### src/rtl/sha_1_pkg.sv
`default_nettype none
// =============================================================================
// sha_1_pkg : shared state encoding, constants and last-word padding helpers
// Rev 1.0
// =============================================================================
package sha_1_pkg;

    localparam logic [3:0] ST_IDLE      = 4'd0;
    localparam logic [3:0] ST_FILL      = 4'd1;
    localparam logic [3:0] ST_PAD80     = 4'd2;
    localparam logic [3:0] ST_ZERO      = 4'd3;
    localparam logic [3:0] ST_LEN_HI    = 4'd4;
    localparam logic [3:0] ST_LEN_LO    = 4'd5;
    localparam logic [3:0] ST_SEND_WAIT = 4'd6;
    localparam logic [3:0] ST_SEND      = 4'd7;
    localparam logic [3:0] ST_GAP       = 4'd8;

    // What the FSM resumes with once the buffered block has been streamed out
    localparam logic [1:0] NX_DONE  = 2'd0;
    localparam logic [1:0] NX_FILL  = 2'd1;
    localparam logic [1:0] NX_PAD80 = 2'd2;
    localparam logic [1:0] NX_ZERO  = 2'd3;

    localparam logic [31:0] PAD_WORD  = 32'h8000_0000;
    localparam int          BLK_WORDS = 16;

    function automatic logic [31:0] byte_mask(input logic [2:0] b);
        case (b)
            3'd0:    byte_mask = 32'h0000_0000;
            3'd1:    byte_mask = 32'hFF00_0000;
            3'd2:    byte_mask = 32'hFFFF_0000;
            3'd3:    byte_mask = 32'hFFFF_FF00;
            default: byte_mask = 32'hFFFF_FFFF;
        endcase
    endfunction

    // Keep the valid bytes and place the 0x80 marker right after them
    function automatic logic [31:0] last_word(input logic [31:0] d, input logic [2:0] b);
        if (b[2])
            last_word = d;
        else
            last_word = (d & byte_mask(b)) | (PAD_WORD >> {b[1:0], 3'b000});
    endfunction

endpackage
`default_nettype wire

### src/rtl/sha_1_pad_buf.sv
`default_nettype none
// =============================================================================
// sha_1_pad_buf : 16x32 block buffer, one write port, one read port, sync clear
// Rev 1.0
// =============================================================================
module sha_1_pad_buf
    import sha_1_pkg::*;
(
    input  logic        clk,
    input  logic        rstn,
    input  logic        i_clr,
    input  logic        i_we,
    input  logic [3:0]  i_waddr,
    input  logic [31:0] i_wdata,
    input  logic [3:0]  i_raddr,
    output logic [31:0] o_rdata
);

    logic [31:0] r_mem [BLK_WORDS];

    always_ff @(posedge clk or negedge rstn) begin
        if (!rstn) begin
            for (int i = 0; i < BLK_WORDS; i++) r_mem[i] <= '0;
        end else if (i_clr) begin
            for (int i = 0; i < BLK_WORDS; i++) r_mem[i] <= '0;
        end else if (i_we) begin
            r_mem[i_waddr] <= i_wdata;
        end
    end

    assign o_rdata = r_mem[i_raddr];

endmodule
`default_nettype wire

### src/rtl/sha_1_pad.sv
`default_nettype none
// =============================================================================
// sha_1_pad : SHA-1 message padder, buffers one 16-word block and streams it out
// Rev 1.0
// =============================================================================
module sha_1_pad
    import sha_1_pkg::*;
#(
    parameter int BLK_GAP = 1
) (
    input  logic        clk,
    input  logic        rstn,
    input  logic [31:0] msg_data,
    input  logic        msg_vld,
    input  logic        msg_last,
    input  logic [2:0]  msg_bytes,
    output logic        msg_rdy,
    output logic [31:0] din,
    output logic        din_vld,
    output logic        use_pre_cv,
    output logic        sha_1_end,
    input  logic        busy,
    output logic        pad_idle
);

    localparam logic [3:0] GAP_LAST = (BLK_GAP > 1) ? 4'(BLK_GAP - 1) : 4'd0;

    logic [3:0]  r_state,   w_state_nx;
    logic [4:0]  r_idx,     w_idx_nx;
    logic [60:0] r_bytecnt, w_bytecnt_nx;
    logic [1:0]  r_next,    w_next_nx;
    logic        r_pre_cv,  w_pre_cv_nx;
    logic [3:0]  r_cnt,     w_cnt_nx;

    logic        w_clr, w_we, w_send;
    logic [31:0] w_wdata, w_rdata;
    logic [3:0]  w_mark_st;
    logic [63:0] w_bitlen;

    assign w_bitlen = {r_bytecnt, 3'b000};
    assign msg_rdy  = (r_state == ST_FILL) && !r_idx[4];

    // Where the marker lands decides whether the length still fits this block
    assign w_mark_st = (r_idx == 5'd13) ? ST_LEN_HI :
                       (r_idx == 5'd15) ? ST_SEND_WAIT : ST_ZERO;

    always_comb begin
        w_state_nx   = r_state;
        w_idx_nx     = r_idx;
        w_bytecnt_nx = r_bytecnt;
        w_next_nx    = r_next;
        w_pre_cv_nx  = r_pre_cv;
        w_cnt_nx     = r_cnt;
        w_clr        = 1'b0;
        w_we         = 1'b0;
        w_wdata      = '0;
        case (r_state)
            ST_IDLE: begin
                if (msg_vld) begin
                    w_state_nx = ST_FILL;
                    w_idx_nx   = '0;
                    w_clr      = 1'b1;
                end
            end
            ST_FILL: begin
                if (msg_vld && msg_rdy) begin
                    w_we     = 1'b1;
                    w_idx_nx = r_idx + 5'd1;
                    if (!msg_last) begin
                        w_wdata      = msg_data;
                        w_bytecnt_nx = r_bytecnt + 61'd4;
                        if (r_idx == 5'd15) begin
                            w_state_nx = ST_SEND_WAIT;
                            w_next_nx  = NX_FILL;
                        end
                    end else if (msg_bytes[2]) begin
                        w_wdata      = msg_data;
                        w_bytecnt_nx = r_bytecnt + 61'd4;
                        w_state_nx   = ST_PAD80;
                    end else begin
                        w_wdata      = last_word(msg_data, msg_bytes);
                        w_bytecnt_nx = r_bytecnt + 61'(msg_bytes);
                        w_state_nx   = w_mark_st;
                        w_next_nx    = NX_ZERO;
                    end
                end
            end
            ST_PAD80: begin
                if (r_idx[4]) begin
                    w_state_nx = ST_SEND_WAIT;
                    w_next_nx  = NX_PAD80;
                end else begin
                    w_we       = 1'b1;
                    w_wdata    = PAD_WORD;
                    w_idx_nx   = r_idx + 5'd1;
                    w_state_nx = w_mark_st;
                    w_next_nx  = NX_ZERO;
                end
            end
            ST_ZERO: begin
                w_we     = 1'b1;
                w_idx_nx = r_idx + 5'd1;
                if (r_idx == 5'd13) begin
                    w_state_nx = ST_LEN_HI;
                end else if (r_idx == 5'd15) begin
                    w_state_nx = ST_SEND_WAIT;
                    w_next_nx  = NX_ZERO;
                end
            end
            ST_LEN_HI: begin
                w_we       = 1'b1;
                w_wdata    = w_bitlen[63:32];
                w_idx_nx   = r_idx + 5'd1;
                w_state_nx = ST_LEN_LO;
            end
            ST_LEN_LO: begin
                w_we       = 1'b1;
                w_wdata    = w_bitlen[31:0];
                w_idx_nx   = r_idx + 5'd1;
                w_state_nx = ST_SEND_WAIT;
                w_next_nx  = NX_DONE;
            end
            ST_SEND_WAIT: begin
                if (!busy) begin
                    w_state_nx = ST_SEND;
                    w_cnt_nx   = '0;
                end
            end
            ST_SEND: begin
                w_cnt_nx = r_cnt + 4'd1;
                if (r_cnt == 4'd15) begin
                    w_state_nx = ST_GAP;
                    w_cnt_nx   = '0;
                end
            end
            ST_GAP: begin
                w_cnt_nx = r_cnt + 4'd1;
                if (r_cnt == GAP_LAST) begin
                    w_cnt_nx = '0;
                    w_idx_nx = '0;
                    if (r_next == NX_DONE) begin
                        w_state_nx   = ST_IDLE;
                        w_bytecnt_nx = '0;
                        w_pre_cv_nx  = 1'b0;
                    end else begin
                        w_pre_cv_nx = 1'b1;
                        w_clr       = 1'b1;
                        w_state_nx  = (r_next == NX_FILL)  ? ST_FILL  :
                                      (r_next == NX_PAD80) ? ST_PAD80 : ST_ZERO;
                    end
                end
            end
            default: w_state_nx = ST_IDLE;
        endcase
    end

    always_ff @(posedge clk or negedge rstn) begin
        if (!rstn) begin
            r_state   <= ST_IDLE;
            r_idx     <= '0;
            r_bytecnt <= '0;
            r_next    <= NX_DONE;
            r_pre_cv  <= 1'b0;
            r_cnt     <= '0;
        end else begin
            r_state   <= w_state_nx;
            r_idx     <= w_idx_nx;
            r_bytecnt <= w_bytecnt_nx;
            r_next    <= w_next_nx;
            r_pre_cv  <= w_pre_cv_nx;
            r_cnt     <= w_cnt_nx;
        end
    end

    sha_1_pad_buf u_buf (
        .clk     (clk),
        .rstn    (rstn),
        .i_clr   (w_clr),
        .i_we    (w_we),
        .i_waddr (r_idx[3:0]),
        .i_wdata (w_wdata),
        .i_raddr (r_cnt),
        .o_rdata (w_rdata)
    );

    // Outputs are decoded from state so an async reset drops them at once
    assign w_send     = (r_state == ST_SEND);
    assign din_vld    = w_send;
    assign din        = w_send ? w_rdata : '0;
    assign use_pre_cv = w_send & r_pre_cv;
    assign sha_1_end  = w_send & (r_next == NX_DONE);
    assign pad_idle   = (r_state == ST_IDLE);

endmodule
`default_nettype wire

### config.mk
export PLATFORM = asap7
export DESIGN_NAME = sha_1_pad
export DESIGN_NICKNAME = d
export VERILOG_FILES = /design/src/rtl/sha_1_pkg.sv /design/src/rtl/sha_1_pad_buf.sv /design/src/rtl/sha_1_pad.sv
export SDC_FILE = /design/constraint.sdc
export NUM_CORES = 1
export LEC_CHECK = 0
export BUFFER_PORTS_ARGS = -buffer_cell BUFx2_ASAP7_75t_R
export CORE_UTILIZATION = 57
export CORNER = WC
export CTS_CLUSTER_SIZE = 25
export DETAILED_ROUTE_END_ITERATION = 10
export PLACE_DENSITY_LB_ADDON = 0.12
export SYNTH_ARGS = -nofsm -noshare
export SYNTH_HDL_FRONTEND = slang
export SYNTH_SLANG_ARGS = --single-unit
### constraint.sdc
# times in ps, capacitances in fF
create_clock -name clk -period 612 [get_ports clk]
set_input_delay 61.2 -clock clk [delete_from_list [all_inputs] [get_ports clk]]
set_output_delay 61.2 -clock clk [all_outputs]
set_load 0.5 [all_outputs]
Yosys cells after proc, flatten, opt, wreduce, memory -nomap -nowiden
Cells that the tools add are included.
Word-level totals
  memories: 0
  logic and storage cells: 150
  bits in latches: 0
  output and inout port bits: 37
  memory bits (writable): 0
  flip-flop bits (word level): 589
  memory bits (read-only): 0
  bits of input ports: 40
Cells by class
  multipliers: 0
  bitwise gates (word level): 6
  shift-type cells: 1
  reductions and logical operators: 21
  divide/modulo/power cells: 0
  add/sub/neg operators: 4
  equal/unequal tests: 27
  muxes and demuxes: 65
  $lt $le $gt $ge: 3
Operators with widths (number)
  2-to-1 mux 512 bit: 2
  bitwise mux 512 bit: 1
  2-to-1 mux 32 bit: 12
  2-to-1 mux 61 bit: 5
  one-hot mux 32 bit (4 select lines): 2
  binary-select mux 32 bit (select 4 bit): 1
  demux 32 bit (select 4 bit): 1
  one-hot mux 61 bit (2 select lines): 1
  adder 61 x 3 -> 61 bit: 1
  adder 61 x 3 -> 61 bit (second input constant): 1
  2-to-1 mux 4 bit: 11
  one-hot mux 4 bit (9 select lines): 1
  AND 32 bit: 1
  OR 32 bit: 1
  >> shifter 32 x 5 -> 32 bit (first input constant): 1
  one-hot mux 5 bit (5 select lines): 1
  2-to-1 mux 5 bit: 4
  == test 4 x 3 -> 1 bit (second input constant): 4
  2-to-1 mux 2 bit: 8
  != test 2 bit (second input constant): 7
  2-to-1 mux 3 bit: 4
  one-hot mux 4 bit (3 select lines): 1
  == test 5 x 4 -> 1 bit (second input constant): 2
  >= comparator 5 bit (second input constant): 2
  33 further kinds: 52

Logic depth before layout (Yosys ltp)
Gate-level depths: netlist of run 1.
  word-level depth: 15
  mapped depth: 11
  mapped depth without buffers: 9

Cells and area by module
Synthesis of run 1 repeated with hierarchy kept, for this count alone.
Unflattened totals
  cell total of the unflattened synthesis: 3980
  area, all modules: 540.845 um2
Modules (own cells, without submodules)
  sha_1_pad_buf: area each 448.014 um2, sequential area each 194.089 um2, cells each 3245, times used 1
  sha_1_pad: area each 92.831 um2, sequential area each 29.189 um2, cells each 735, times used 1

Worst setup path before layout of run 1
Ideal clock, no wire load.
  kind: reg2reg
  from: reg r_bytecnt[0]
  to: reg r_bytecnt[47]
  clock period less this slack: 585.7 ps
  arrival time: 551.8 ps
  required time: 578.1 ps
  stages on the path, launching flop included: 11
  setup time: 33.9 ps
  path slack: 26.3 ps
  buffers on the path: 1
  path through: DFFASRHQNx1 > INVx1 > NAND2x1 > FAx1 > INVx1 > AO31x2 > OR4x1 > BUFx2 > OR5x1 > XOR2x2 > AND2x2
On the way
  word-level cells in the longest chain between the ends: 5
  elaborated cells between the ends (all ways): 6
  classes of those cells: add/sub (2); mux (4)
RTL lines
  start: declaration: line sha_1_pad.sv:30  | logic [60:0] r_bytecnt, w_bytecnt_nx;
  start signal: assignment: line sha_1_pad.sv:168  | r_bytecnt <= w_bytecnt_nx;
  adder 61 x 3 -> 61 bit (on tied branches): line sha_1_pad.sv:82, sha_1_pad.sv:71, sha_1_pad.sv:78
  2-to-1 mux 61 bit: line sha_1_pad.sv:76  | end else if (msg_bytes[2]) begin
  2-to-1 mux 61 bit *: line sha_1_pad.sv:69  | if (!msg_last) begin
  2-to-1 mux 61 bit *: line sha_1_pad.sv:66  | if (msg_vld && msg_rdy) begin
  one-hot mux 61 bit (2 select lines) *: line sha_1_pad.sv:57  | case (r_state)
Every way passes the cells marked *; elsewhere a longest branch is shown, timed or not. The select of a mux whose other input is x is not followed.
A chain may end at the register's enable or synchronous reset.

Worst setup path after layout of run 1
  from: reg r_cnt[0]
  to: out din[18]
On the way
  word-level cells in the longest chain between the ends: 5
RTL lines
  start: declaration: line sha_1_pad.sv:33  | logic [3:0] r_cnt, w_cnt_nx;
  start signal: assignment: line sha_1_pad.sv:171  | r_cnt <= w_cnt_nx;
  inverter 4 -> 5 bit (not written as such): line sha_1_pad_buf.sv:31  | assign o_rdata = r_mem[i_raddr];
  binary-select mux 32 bit (select 4 bit): line sha_1_pad_buf.sv:31
  2-to-1 mux 32 bit (not written as such) (2 in series): line sha_1_pad_buf.sv:31
  2-to-1 mux 32 bit: line sha_1_pad.sv:189  | assign din = w_send ? w_rdata : '0;
  end: declaration: line sha_1_pad.sv:18  | output logic [31:0] din,
No other way between the ends. The select of a mux whose other input is x is not followed.

==> results.json, run 1 <==
{
  "status": "finished with violations",
  "violations": "setup timing",
  "grt_pass1_wl_mm": 19.66,
  "place_ws_ps": 30.06,
  "slowest_delay_ps": 108,
  "crit_type": "flop to primary output",
  "hold_ws_ps": 12.10,
  "slew_viol_final": 0,
  "synthTopCellsByArea": "DFFASRHQNx1 (45%), OAI21x1 (13%), OR3x1 (10%)",
  "finalWeightedCongestion": 0.6047,
  "grt_setup_unrepaired": "yes",
  "cp_common_cell": "OA21x2",
  "max_freq_ghz": 1.526,
  "netlist_area_um2": 498.2,
  "routed-via-count": 38322,
  "fin_ws_ps": -43.44,
  "wl_mm": 13.46,
  "path_buf_inv": 3,
  "reg2reg_slack_ps": -4,
  "final_antenna_net_count": 0,
  "crit_required_ps": 551,
  "grt_max_degree": 81,
  "slew_headroom": 0.2926,
  "synthAdderAreaFrac": 0.0004097,
  "m2_length_mm": 4.294,
  "initial_core_util": 0.5731,
  "layout-drive-gt1-share": 0.2203,
  "yosysTopAreaCell": "DFFASRHQNx1",
  "worst_setup_path_start_kind": "flop",
  "grt_use_m2": 0.3698,
  "clock_path_buffers": 3,
  "root_buffer": "BUFx8",
  "die-area_um2": 996.3,
  "seq_area_frac_synth": 0.4482,
  "fin_worst_skew_ps": 13.68,
  "critPathTopFamily": "compound AO/OA/AOI/OAI gates",
  "place_hpwl_mm": 8.499,
  "fp.coreArea_um2": 869.3,
  "period_needed_ps": 655.4,
  "dr_wl_m4_mm": 1.906,
  "io_buffers": 76,
  "hp-class": "input port to flop",
  "m3_length_mm": 6.969,
  "power_leakage_nw": 6093,
  "htreeDepth": 2,
  "gr-usage-m4": 0.03491,
  "worst_pin_slew_ps": 226.4,
  "grt_overflow": 0,
  "synth_seq_cells": 589,
  "finalHoldViolations": 0,
  "routedWlPerCell_um": 3.092,
  "period_share": 1.071,
  "yosysWarnings": 1,
  "setup_viol": 33,
  "cpMaxStageDelayCell": "DFFASRHQNx1",
  "cts_made_buffers": 36,
  "syn_area_per_cell_um2": 0.1423,
  "clk_latency_ps": 135,
  "yosys.area_share.simple": 0.2090,
  "crit_path_end_kind": "primary output",
  "postSynthCellCount": 3502,
  "peakVddDrop_v": 0.003389,
  "fill_cells": 4619,
  "first_global_vias": 32406,
  "die_y_um": 31.56,
  "synth_top_area_share": 0.4482,
  "clk_pin_slew_ps": 23,
  "diodes": 0,
  "netlist-cell-type-count": 41,
  "area_growth_pct": 11.25,
  "synth_comb_area_leader": "compound AO/OA/AOI/OAI gates",
  "power_density_nw_per_um2": 8247,
  "p_total_mw": 4.571,
  "postPlaceCellArea_um2": 527.7,
  "track_usage": 0.1570,
  "drc": 0,
  "vias_per_cell": 8.802,
  "num-nets-final": 4099,
  "synth_top_flop_cell": "DFFASRHQNx1",
  "clock_sinks": 589,
  "drt_iter0_markers": 1156,
  "synth_compound_area_frac": 0.2580,
  "cap_violations": 0,
  "design_area_um2": 554.2,
  "ios": 77,
  "synthXorXnorAreaFrac": 0.005151,
  "rows": 109,
  "regArea_um2": 223.3,
  "die_x_um": 31.56,
  "crit_path_cell_trace": "BUFx10, BUFx16f, AND2x4, AO21x1, OA21x2, OAI21x1, OA211x2, OA21x2, BUFx3",
  "top_usage_layer": "M2",
  "dr.pass1.iters": 4,
  "arrival_ps": 594,
  "cts_tree": "done",
  "multiInputGateArea_um2": 236.5,
  "synth_async_sr_flop_share": 1.000,
  "timing.critical_path.fanout_max": 24,
  "m3_usage": 0.3394
}
cells in the final DEF (no fill, tap or decap), drive strengths merged, types with 3 or more instances in the layout:
| master | synthesis | layout |
|---|---|---|
| DFFASRHQN | 589 | 589 |
| TIEHI | 1 | 589 |
| OR3 | 571 | 571 |
| OAI21 | 538 | 538 |
| BUF | 390 | 369 |
| INV | 249 | 260 |
| NAND2 | 208 | 208 |
| OA211 | 199 | 199 |
| AO21 | 137 | 137 |
| AND2 | 133 | 133 |
| OA21 | 90 | 90 |
| AND3 | 67 | 67 |
| OAI22 | 65 | 65 |
| OR4 | 60 | 60 |
| NOR2 | 31 | 31 |
| AND4 | 30 | 30 |
| OA222 | 29 | 29 |
| OR5 | 18 | 18 |
| OR2 | 16 | 16 |
| NOR3 | 12 | 12 |
| AOI21 | 10 | 10 |
| XNOR2 | 10 | 10 |
| AND5 | 7 | 7 |
| AO31 | 6 | 6 |
| XOR2 | 6 | 6 |
| AO32 | 6 | 6 |
| OA22 | 4 | 4 |
| AOI22 | 4 | 4 |
| AOI211 | 4 | 4 |
| OA31 | 3 | 3 |
Yosys cell counts, types with 2 or more instances:
master / instances
DFFASRHQNx1: 589
OR3x1: 571
OAI21x1: 538
BUFx2: 386
INVx1: 248
NAND2x1: 208
OA211x2: 199
AO21x1: 137
AND2x2: 133
OA21x2: 90
AND3x1: 67
OAI22x1: 65
OR4x1: 60
NOR2x1: 31
AND4x1: 30
OA222x2: 29
OR5x1: 18
OR2x2: 16
NOR3x1: 12
AOI21x1: 10
XNOR2x2: 10
AND5x1: 6
AO31x2: 6
AO32x1: 6
XOR2x2: 6
AOI211x1: 4
AOI22x1: 4
OA22x2: 4
BUFx3: 3
OA31x2: 3
AO221x1: 2
AO22x1: 2
state kept, by name (all words and copies together) (netlist names):
name         cells
r_state          4
r_pre_cv         1
r_idx            5
r_bytecnt       61
r_cnt            4
r_next           2
u_buf.r_mem    512
area by class of cell:
class	instances	area share
Clock buffer	51	0.02394
Clock inverter	10	0.001973
Inverter	249	0.02015
Multi-Input combinational cell	2273	0.4267
Sequential cell	589	0.4029
Tap cell	273	0.01436
Tie cell	589	0.04648
Timing Repair Buffer	318	0.06316
Timing Repair inverter	2	0.0003420
what timing repair did:
item / 4_1_cts / 5_1_grt
cloned: 13 / 5
endpoints found under the hold margin: 61 / 0
endpoints found under the setup margin: 32 / 230
pin swaps: 7 / 23
hold buffers: 5 / 0
setup buffers: 9 / 24
per-layer routing:
layer / share of wire / up-vias
M7: 0 / -
M1: - / 12814
M3: 0.52 / 3499
M6: 0.00015 / 0
M5: 0.022 / 2
M4: 0.14 / 250
M2: 0.32 / 21757
final timing paths:
| check | startpoint | end | cells after the start |
|---|---|---|---|
| worst max-delay path | r_cnt[0] | din[18] | 9 |
| max in group asynchronous | rstn | u_buf.r_mem[435] | 3 |
| worst min-delay path | msg_data[20] | u_buf.r_mem[372] | 4 |
| min in group asynchronous | rstn | u_buf.r_mem[196] | 3 |
| worst max register to register | r_cnt[0] | r_bytecnt[52] | 10 |
| worst min register to register | u_buf.r_mem[1] | u_buf.r_mem[1] | 1 |
report_power, final:
part	switching [mW]	leakage (nW)	total [mW]	internal, mW
Combinational	1.26	4660	2.37	1.11
Clock	0.321	297	0.680	0.359
Sequential	0.245	1140	1.52	1.27
Total	1.82	6090	4.57	2.74
worst register-to-register path, stage delays in order (launching register included):
cell,delay (ps)
DFFASRHQNx1,101
BUFx6f,38
BUFx6f,28
BUFx2,28
AND4x1,58
AND5x2,87
BUFx2,44
OAI21x1,18
OR5x1,95
XOR2x2,60
AND2x2,28
metrics by stage:
stage	utilization	instances	TNS [ps]
detailed placement	0.6070	4237	0
global placement	0.6070	4237	0
CTS	0.6318	4325	-888.4
global route	0.6376	4354	-1476
finish	0.6376	4354	-1098
floorplan	-	4090	0
kinds of logic (layout without fill, tap and decap cells):
logic type / after synthesis / in the layout
buf+inv: 639 / 630
compound gates: 1102 / 1102
flops: 589 / 589
other cells: 1 / 589
simple gates: 1154 / 1154
fa+ha+maj: 1 / 1
xor+xnor: 16 / 16
Power figures use the tool's default switching activity.
==> run 2, diff against run 1 <==
==> constraint.sdc (replaced) <==
# times in ps, capacitances in fF
create_clock -name clk -period 612 [get_ports clk]
set_input_delay 183.6 -clock clk [delete_from_list [all_inputs] [get_ports clk]]
set_output_delay 183.6 -clock clk [all_outputs]
set_load 0.5 [all_outputs]
==> run 2 against run 1 <==
Compared with the run above:
- the run still ends with setup timing unresolved
- sequential share of layout area fell by 0.88 points
- non-clock buffer count rose by 128
- critical path depth unchanged
- via count grew 0.40%
- die area is the same
- global-route usage down 0.18 points
- clock skew grew 4.1 ps
- critical endpoint is now din[10]
==> results.json, run 2 (synthesis results as in run 1) <==
{
  "hp-class": "input port to async pin",
  "power_density_nw_per_um2": 8206,
  "wl_mm": 13.18,
  "cts_made_buffers": 36,
  "fin_worst_skew_ps": 17.75,
  "hold_ws_ps": 61.49,
  "crit_path_end_kind": "primary output",
  "ios": 77,
  "clk_latency_ps": 141,
  "cts_tree": "done",
  "area_growth_pct": 13.73,
  "p_sw_mw": 1.836,
  "period_needed_ps": 765.4,
  "drc": 0,
  "cap_violations": 0,
  "p_int_mw": 2.808,
  "seqPwrFrac": 0.328,
  "power_leakage_nw": 6438,
  "violations": "setup timing",
  "routed-via-count": 38474,
  "worst_setup_path_start_kind": "flop",
  "setup_viol": 34,
  "postPlaceCellArea_um2": 546.6,
  "die_y_um": 31.56,
  "fp.coreArea_um2": 869.3,
  "pwr-share-comb": 0.521,
  "num-nets-final": 4225,
  "grt_pass1_wl_mm": 19.52,
  "finalWeightedCongestion": 0.6157,
  "status": "finished with violations",
  "rows": 109,
  "peakVddDrop_v": 0.003900,
  "reg2reg_to": "u_buf.r_mem[156]",
  "clock_path_buffers": 3,
  "clkPwrFrac": 0.151,
  "root_buffer": "BUFx8",
  "largest-register": "u_buf.r_mem",
  "largest_reg_flops": 512,
  "slew_headroom": 0.1825,
  "critPathLaunch": "r_cnt[0]",
  "period_share": 1.251,
  "max_freq_ghz": 1.306,
  "slew_viol_final": 0,
  "design_area_um2": 566.6,
  "die-area_um2": 996.3,
  "finalHoldViolations": 0,
  "crit_end": "din[10]",
  "io_buffers": 76,
  "grt_overflow": 0,
  "fin_ws_ps": -153.4,
  "drt_iter0_markers": 1221,
  "layout-drive-gt1-share": 0.2428,
  "worst_pin_slew_ps": 261.6,
  "grt_max_degree": 75,
  "top_regs": "u_buf.r_mem (512), r_bytecnt (61), r_idx (5)",
  "p_sw_frac": 0.3948,
  "mostFrequentLayoutCells": "DFFASRHQNx1 (589), TIEHIx1 (589), OR3x1 (571), OAI21x1 (538), INVx1 (242)",
  "grt_setup_unrepaired": "yes",
  "cts_hold_buf": 0,
  "track_usage": 0.1553,
  "routedWlPerCell_um": 2.939,
  "dr.pass1.iters": 4,
  "htreeDepth": 2,
  "diodes": 0,
  "timing.critical_path.fanout_max": 32,
  "final_antenna_net_count": 0,
  "reg2reg_slack_ps": 5,
  "worstRegToRegCells": 8,
  "arrival_ps": 582,
  "rr_startpoint": "r_cnt[2]",
  "place_hpwl_mm": 9.330,
  "initial_core_util": 0.5731,
  "crit_type": "flop to primary output",
  "clock_sinks": 589,
  "clk_pin_slew_ps": 22,
  "first_global_vias": 32698,
  "crit_required_ps": 428,
  "vias_per_cell": 8.582,
  "die_x_um": 31.56
}
run 2: how the worst min path moves through the flow:
| stage | to | cells after the start | startpoint | slack [ps] |
|---|---|---|---|---|
| after CTS | u_buf.r_mem[4] | 1 | rstn | 65 |
| final | u_buf.r_mem[127] | 1 | rstn | 61 |
| after global routing | u_buf.r_mem[97] | 1 | rstn | 65 |
| after global placement | u_buf.r_mem[63] | 1 | u_buf.r_mem[63] | 82 |
| after floorplan | u_buf.r_mem[127] | 1 | u_buf.r_mem[127] | 79 |
| after detailed placement | u_buf.r_mem[33] | 1 | u_buf.r_mem[33] | 83 |
run 2: final cells by class:
| class | instances | area (µm²) |
|---|---|---|
| Fill cell | 4694 | 302.7 |
| Timing Repair Buffer | 446 | 47.37 |
| Clock buffer | 55 | 14.01 |
| Inverter | 249 | 11.18 |
| Clock inverter | 9 | 1.123 |
| Tie cell | 589 | 25.76 |
| Sequential cell | 589 | 223.3 |
| Tap cell | 273 | 7.961 |
| Multi-Input combinational cell | 2273 | 235.9 |
run 2: what timing repair did:
item / 4_1_cts / 5_1_grt
gates resized for setup: 52 / 22
pin swaps: 1 / 3
setup buffers: 14 / 11
endpoints found under the setup margin: 39 / 128
cloned: 1 / 0
run 2: power groups by stage:
stage	Clock, mW	Combinational, mW	Sequential (mW)
2_1_floorplan	0	1.94	1.49
3_3_place_gp	0	2.33	1.53
3_5_place_dp	0	2.35	1.53
4_1_cts	0.704	2.38	1.52
5_1_grt	0.732	2.52	1.54
6_report	0.704	2.42	1.52
run 2: stage by stage:
stage	power (mW)	utilization	instances	setup TNS [ps]	setup WS, ps
2_1_floorplan	3.430	-	4090	-11.88	-11.88
3_3_place_gp	3.859	0.6288	4395	-182.4	-8.714
3_5_place_dp	3.879	0.6288	4395	-281.7	-10.43
4_1_cts	4.605	0.6501	4473	-4711	-149.1
5_1_grt	4.793	0.6518	4483	-5250	-166.8
6_report	4.650	0.6518	4483	-4652	-153.4
run 2: worst max-delay path, cell delays in order (launching register included):
cell and delay (ps):
DFFASRHQNx1 92, BUFx6f 45, BUFx10 47, BUFx3 47, AND2x2 30, AO21x1 35
OAI21x1 18, OA211x2 47, OA21x2 38, BUFx2 28
run 2: metal layers:
metal | part of all wire | GRT usage | vias up | routed length [µm]
M1 | - | - | 13069 | -
M2 | 0.32 | 0.3751 | 21946 | 4274
M3 | 0.52 | 0.3336 | 3273 | 6819
M4 | 0.14 | 0.03364 | 182 | 1898
M5 | 0.014 | 0.01469 | 4 | 179
M6 | 0.00023 | 0 | 0 | 3
M7 | 0 | 0 | - | 0
==> run 3, diff against run 2 <==
SYNTH_HIERARCHICAL = 1   (was default)
SYNTH_MINIMUM_KEEP_SIZE = 0   (was default)
==> run 3 against run 2 <==
Compared with the run above:
- the flow still finishes with violations (setup timing)
- total power hardly changed
- global-route usage decreased by 1.7 points
- clock skew down 2.3 ps
- sequential share of layout area shrank 0.80 points
- via count grew 0.50%
- combinational power is 2% higher
- first-iteration DRC count up 3.1%
- clock-buffer cell count unchanged
- synthesized area grew 8.6%
- critical path type unchanged
- critical endpoint is now din[19]
==> results.json, run 3 <==
{
  "status": "finished with violations",
  "violations": "setup timing",
  "cts_made_buffers": 37,
  "routed-via-count": 38666,
  "slew_viol_final": 0,
  "clock_path_buffers": 3,
  "fp.coreArea_um2": 937.5,
  "first_global_vias": 31909,
  "crit_path_end_kind": "primary output",
  "postPlaceCellArea_um2": 537.0,
  "finalHoldViolations": 0,
  "largest-register": "u_buf/r_mem",
  "synthTopCellsByArea": "DFFASRHQNx1 (41%), OA211x2 (17%), NAND2x1 (13%)",
  "critPathTopFamily": "buffers and inverters",
  "mostFrequentLayoutCells": "OA211x2 (781), NAND2x1 (724), DFFASRHQNx1 (589), TIEHIx1 (589), INVx1 (344)",
  "worst_pin_slew_ps": 184.5,
  "drc": 0,
  "period_needed_ps": 795.0,
  "max_freq_ghz": 1.258,
  "grt_pass1_wl_mm": 18.84,
  "power_leakage_nw": 6559,
  "path_buf_inv": 4,
  "cts_tree": "done",
  "drt_iter0_markers": 1259,
  "arrival_ps": 611,
  "grt_max_degree": 61,
  "die_y_um": 32.80,
  "routed.top_layer": "M6",
  "final_common_cell": "OA211x2",
  "largest_reg_flops": 512,
  "htreeDepth": 2,
  "num-nets-final": 4242,
  "rows": 113,
  "synth_top_flop_cell": "DFFASRHQNx1",
  "m3_length_mm": 6.604,
  "initial_core_util": 0.5769,
  "postSynthCellCount": 3980,
  "syn_area_per_cell_um2": 0.1359,
  "m2_length_mm": 4.805,
  "netlist-cell-type-count": 46,
  "root_buffer": "BUFx8",
  "netlist_area_um2": 540.8,
  "routedWlPerCell_um": 2.994,
  "power_density_nw_per_um2": 8043,
  "design_area_um2": 578.3,
  "timing.critical_path.fanout_max": 24,
  "place_hpwl_mm": 8.411,
  "crit_required_ps": 428,
  "synth_async_sr_flop_share": 1.000,
  "crit_path_cell_trace": "INVx6, BUFx12f, BUFx12f, NAND2x1, OA211x2, OA33x2, AND2x4, AND2x2, BUFx2",
  "finalWeightedCongestion": 0.5994,
  "period_share": 1.299,
  "slew_headroom": 0.4235,
  "grt_overflow": 0,
  "yosysWarnings": 33,
  "final_antenna_net_count": 0,
  "clk_pin_slew_ps": 25,
  "yosysTopAreaCell": "DFFASRHQNx1",
  "top_regs": "u_buf/r_mem (512), r_bytecnt (61), r_idx (5)",
  "synth_top_area_share": 0.4128,
  "synth_seq_cells": 589,
  "clock_sinks": 589,
  "peakVddDrop_v": 0.003244,
  "cpMaxStageDelayCell": "DFFASRHQNx1",
  "vias_per_cell": 8.577,
  "clk_latency_ps": 136,
  "die_x_um": 32.80,
  "worst_setup_path_start_kind": "flop",
  "fin_ws_ps": -183.0,
  "crit_type": "flop to primary output",
  "grt_setup_unrepaired": "yes",
  "fin_worst_skew_ps": 15.44,
  "ys_top_cells_by_count": "NAND2x1 (792), OA211x2 (781), BUFx2 (611)",
  "dr_wl_m4_mm": 1.877,
  "dr.pass1.iters": 4,
  "area_growth_pct": 6.928,
  "diodes": 0,
  "synth_most_common_cell": "NAND2x1",
  "cp_common_cell": "BUFx12f",
  "ios": 77,
  "layout-drive-gt1-share": 0.3981,
  "slowest_delay_ps": 118,
  "die-area_um2": 1076,
  "hp-class": "input port to async pin",
  "setup-tns-final_ps": -8674,
  "setup_viol": 258,
  "track_usage": 0.1385,
  "cap_violations": 0,
  "io_buffers": 76,
  "wl_mm": 13.50,
  "seq_area_frac_synth": 0.4128
}
[run 3: cell types whose count changed after synthesis, moves of 64 or more]
cell,before,now
OAI21x1,538,20
NAND2x1,208,792
OA211x2,199,781
BUFx2,386,611
AO21x1,137,39
OA33x2,0,64
INVx1,248,352
BUFx6f,0,77
OA21x2,90,26
BUFx3,3,121
OR3x1,571,53
[run 3: final cells by class]
cell class / instances / area (µm²)
fillers: 4954 / 359.1
multi-input cells: 2176 / 232.6
flip-flops and latches: 589 / 223.3
repair buffers: 455 / 57.50
clock buffers: 55 / 13.94
clock inverters: 8 / 1.152
tie cells: 589 / 25.76
inverters: 353 / 15.88
well taps: 283 / 8.252
[run 3: where the power goes]
| part | switching (mW) | internal (mW) |
|---|---|---|
| Sequential | 0.276 | 1.21 |
| Clock | 0.326 | 0.376 |
| Combinational | 1.10 | 1.35 |
[run 3: final timing paths]
check                             start          endpoint  slack [ps]  cells after the start
min in group clk           r_bytecnt[5]      r_bytecnt[5]         100                      1
hold / removal                     rstn     r_bytecnt[20]          63                      1
max in group asynchronous          rstn  u_buf/r_mem[231]         351                      2
setup reg to reg             r_state[0]  u_buf/r_mem[403]         -37                     15
hold reg to reg            r_bytecnt[5]      r_bytecnt[5]         100                      1
setup / recovery               r_cnt[1]           din[19]        -183                      9
[run 3: what timing repair did]
action,CTS,global route
pin swaps,20,68
setup endpoints to repair,90,495
gates cloned,7,24
resized for setup,128,203
hold buffers,0,0
setup buffers,23,44
[run 3: metrics by stage]
step                hold slack, ps    util  total power, mW  instances  worst slack, ps
detailed placement           99.51  0.5729            3.653       4351           -44.19
global route                 55.00  0.6169            4.787       4508           -200.9
finish                       62.56  0.6169            4.651       4508           -183.0
floorplan                    89.95       -            3.852       4567           0.2424
global placement             98.43  0.5729            3.639       4351           -42.12
CTS                          60.27  0.5985            4.453       4444           -179.6
[run 3: logic make-up (layout without fill, tap and decap cells)]
kind of cell	count (synthesis)	after routing	synth area share
xor+xnor	24	24	0.007117
other cells	2	589	0.0001617
buf+inv	1213	871	0.1665
compound gates	996	996	0.2211
simple gates	1155	1155	0.1919
fa+ha+maj	1	1	0.0003774
flops	589	589	0.4128
[run 3: layer usage]
| layer | GRT usage | vias up |
|---|---|---|
| M7 | 0 | - |
| M6 | 0 | 0 |
| M5 | 0.01619 | 6 |
| M4 | 0.02790 | 172 |
| M3 | 0.2797 | 3310 |
| M2 | 0.3562 | 22153 |
| M1 | - | 13025 |
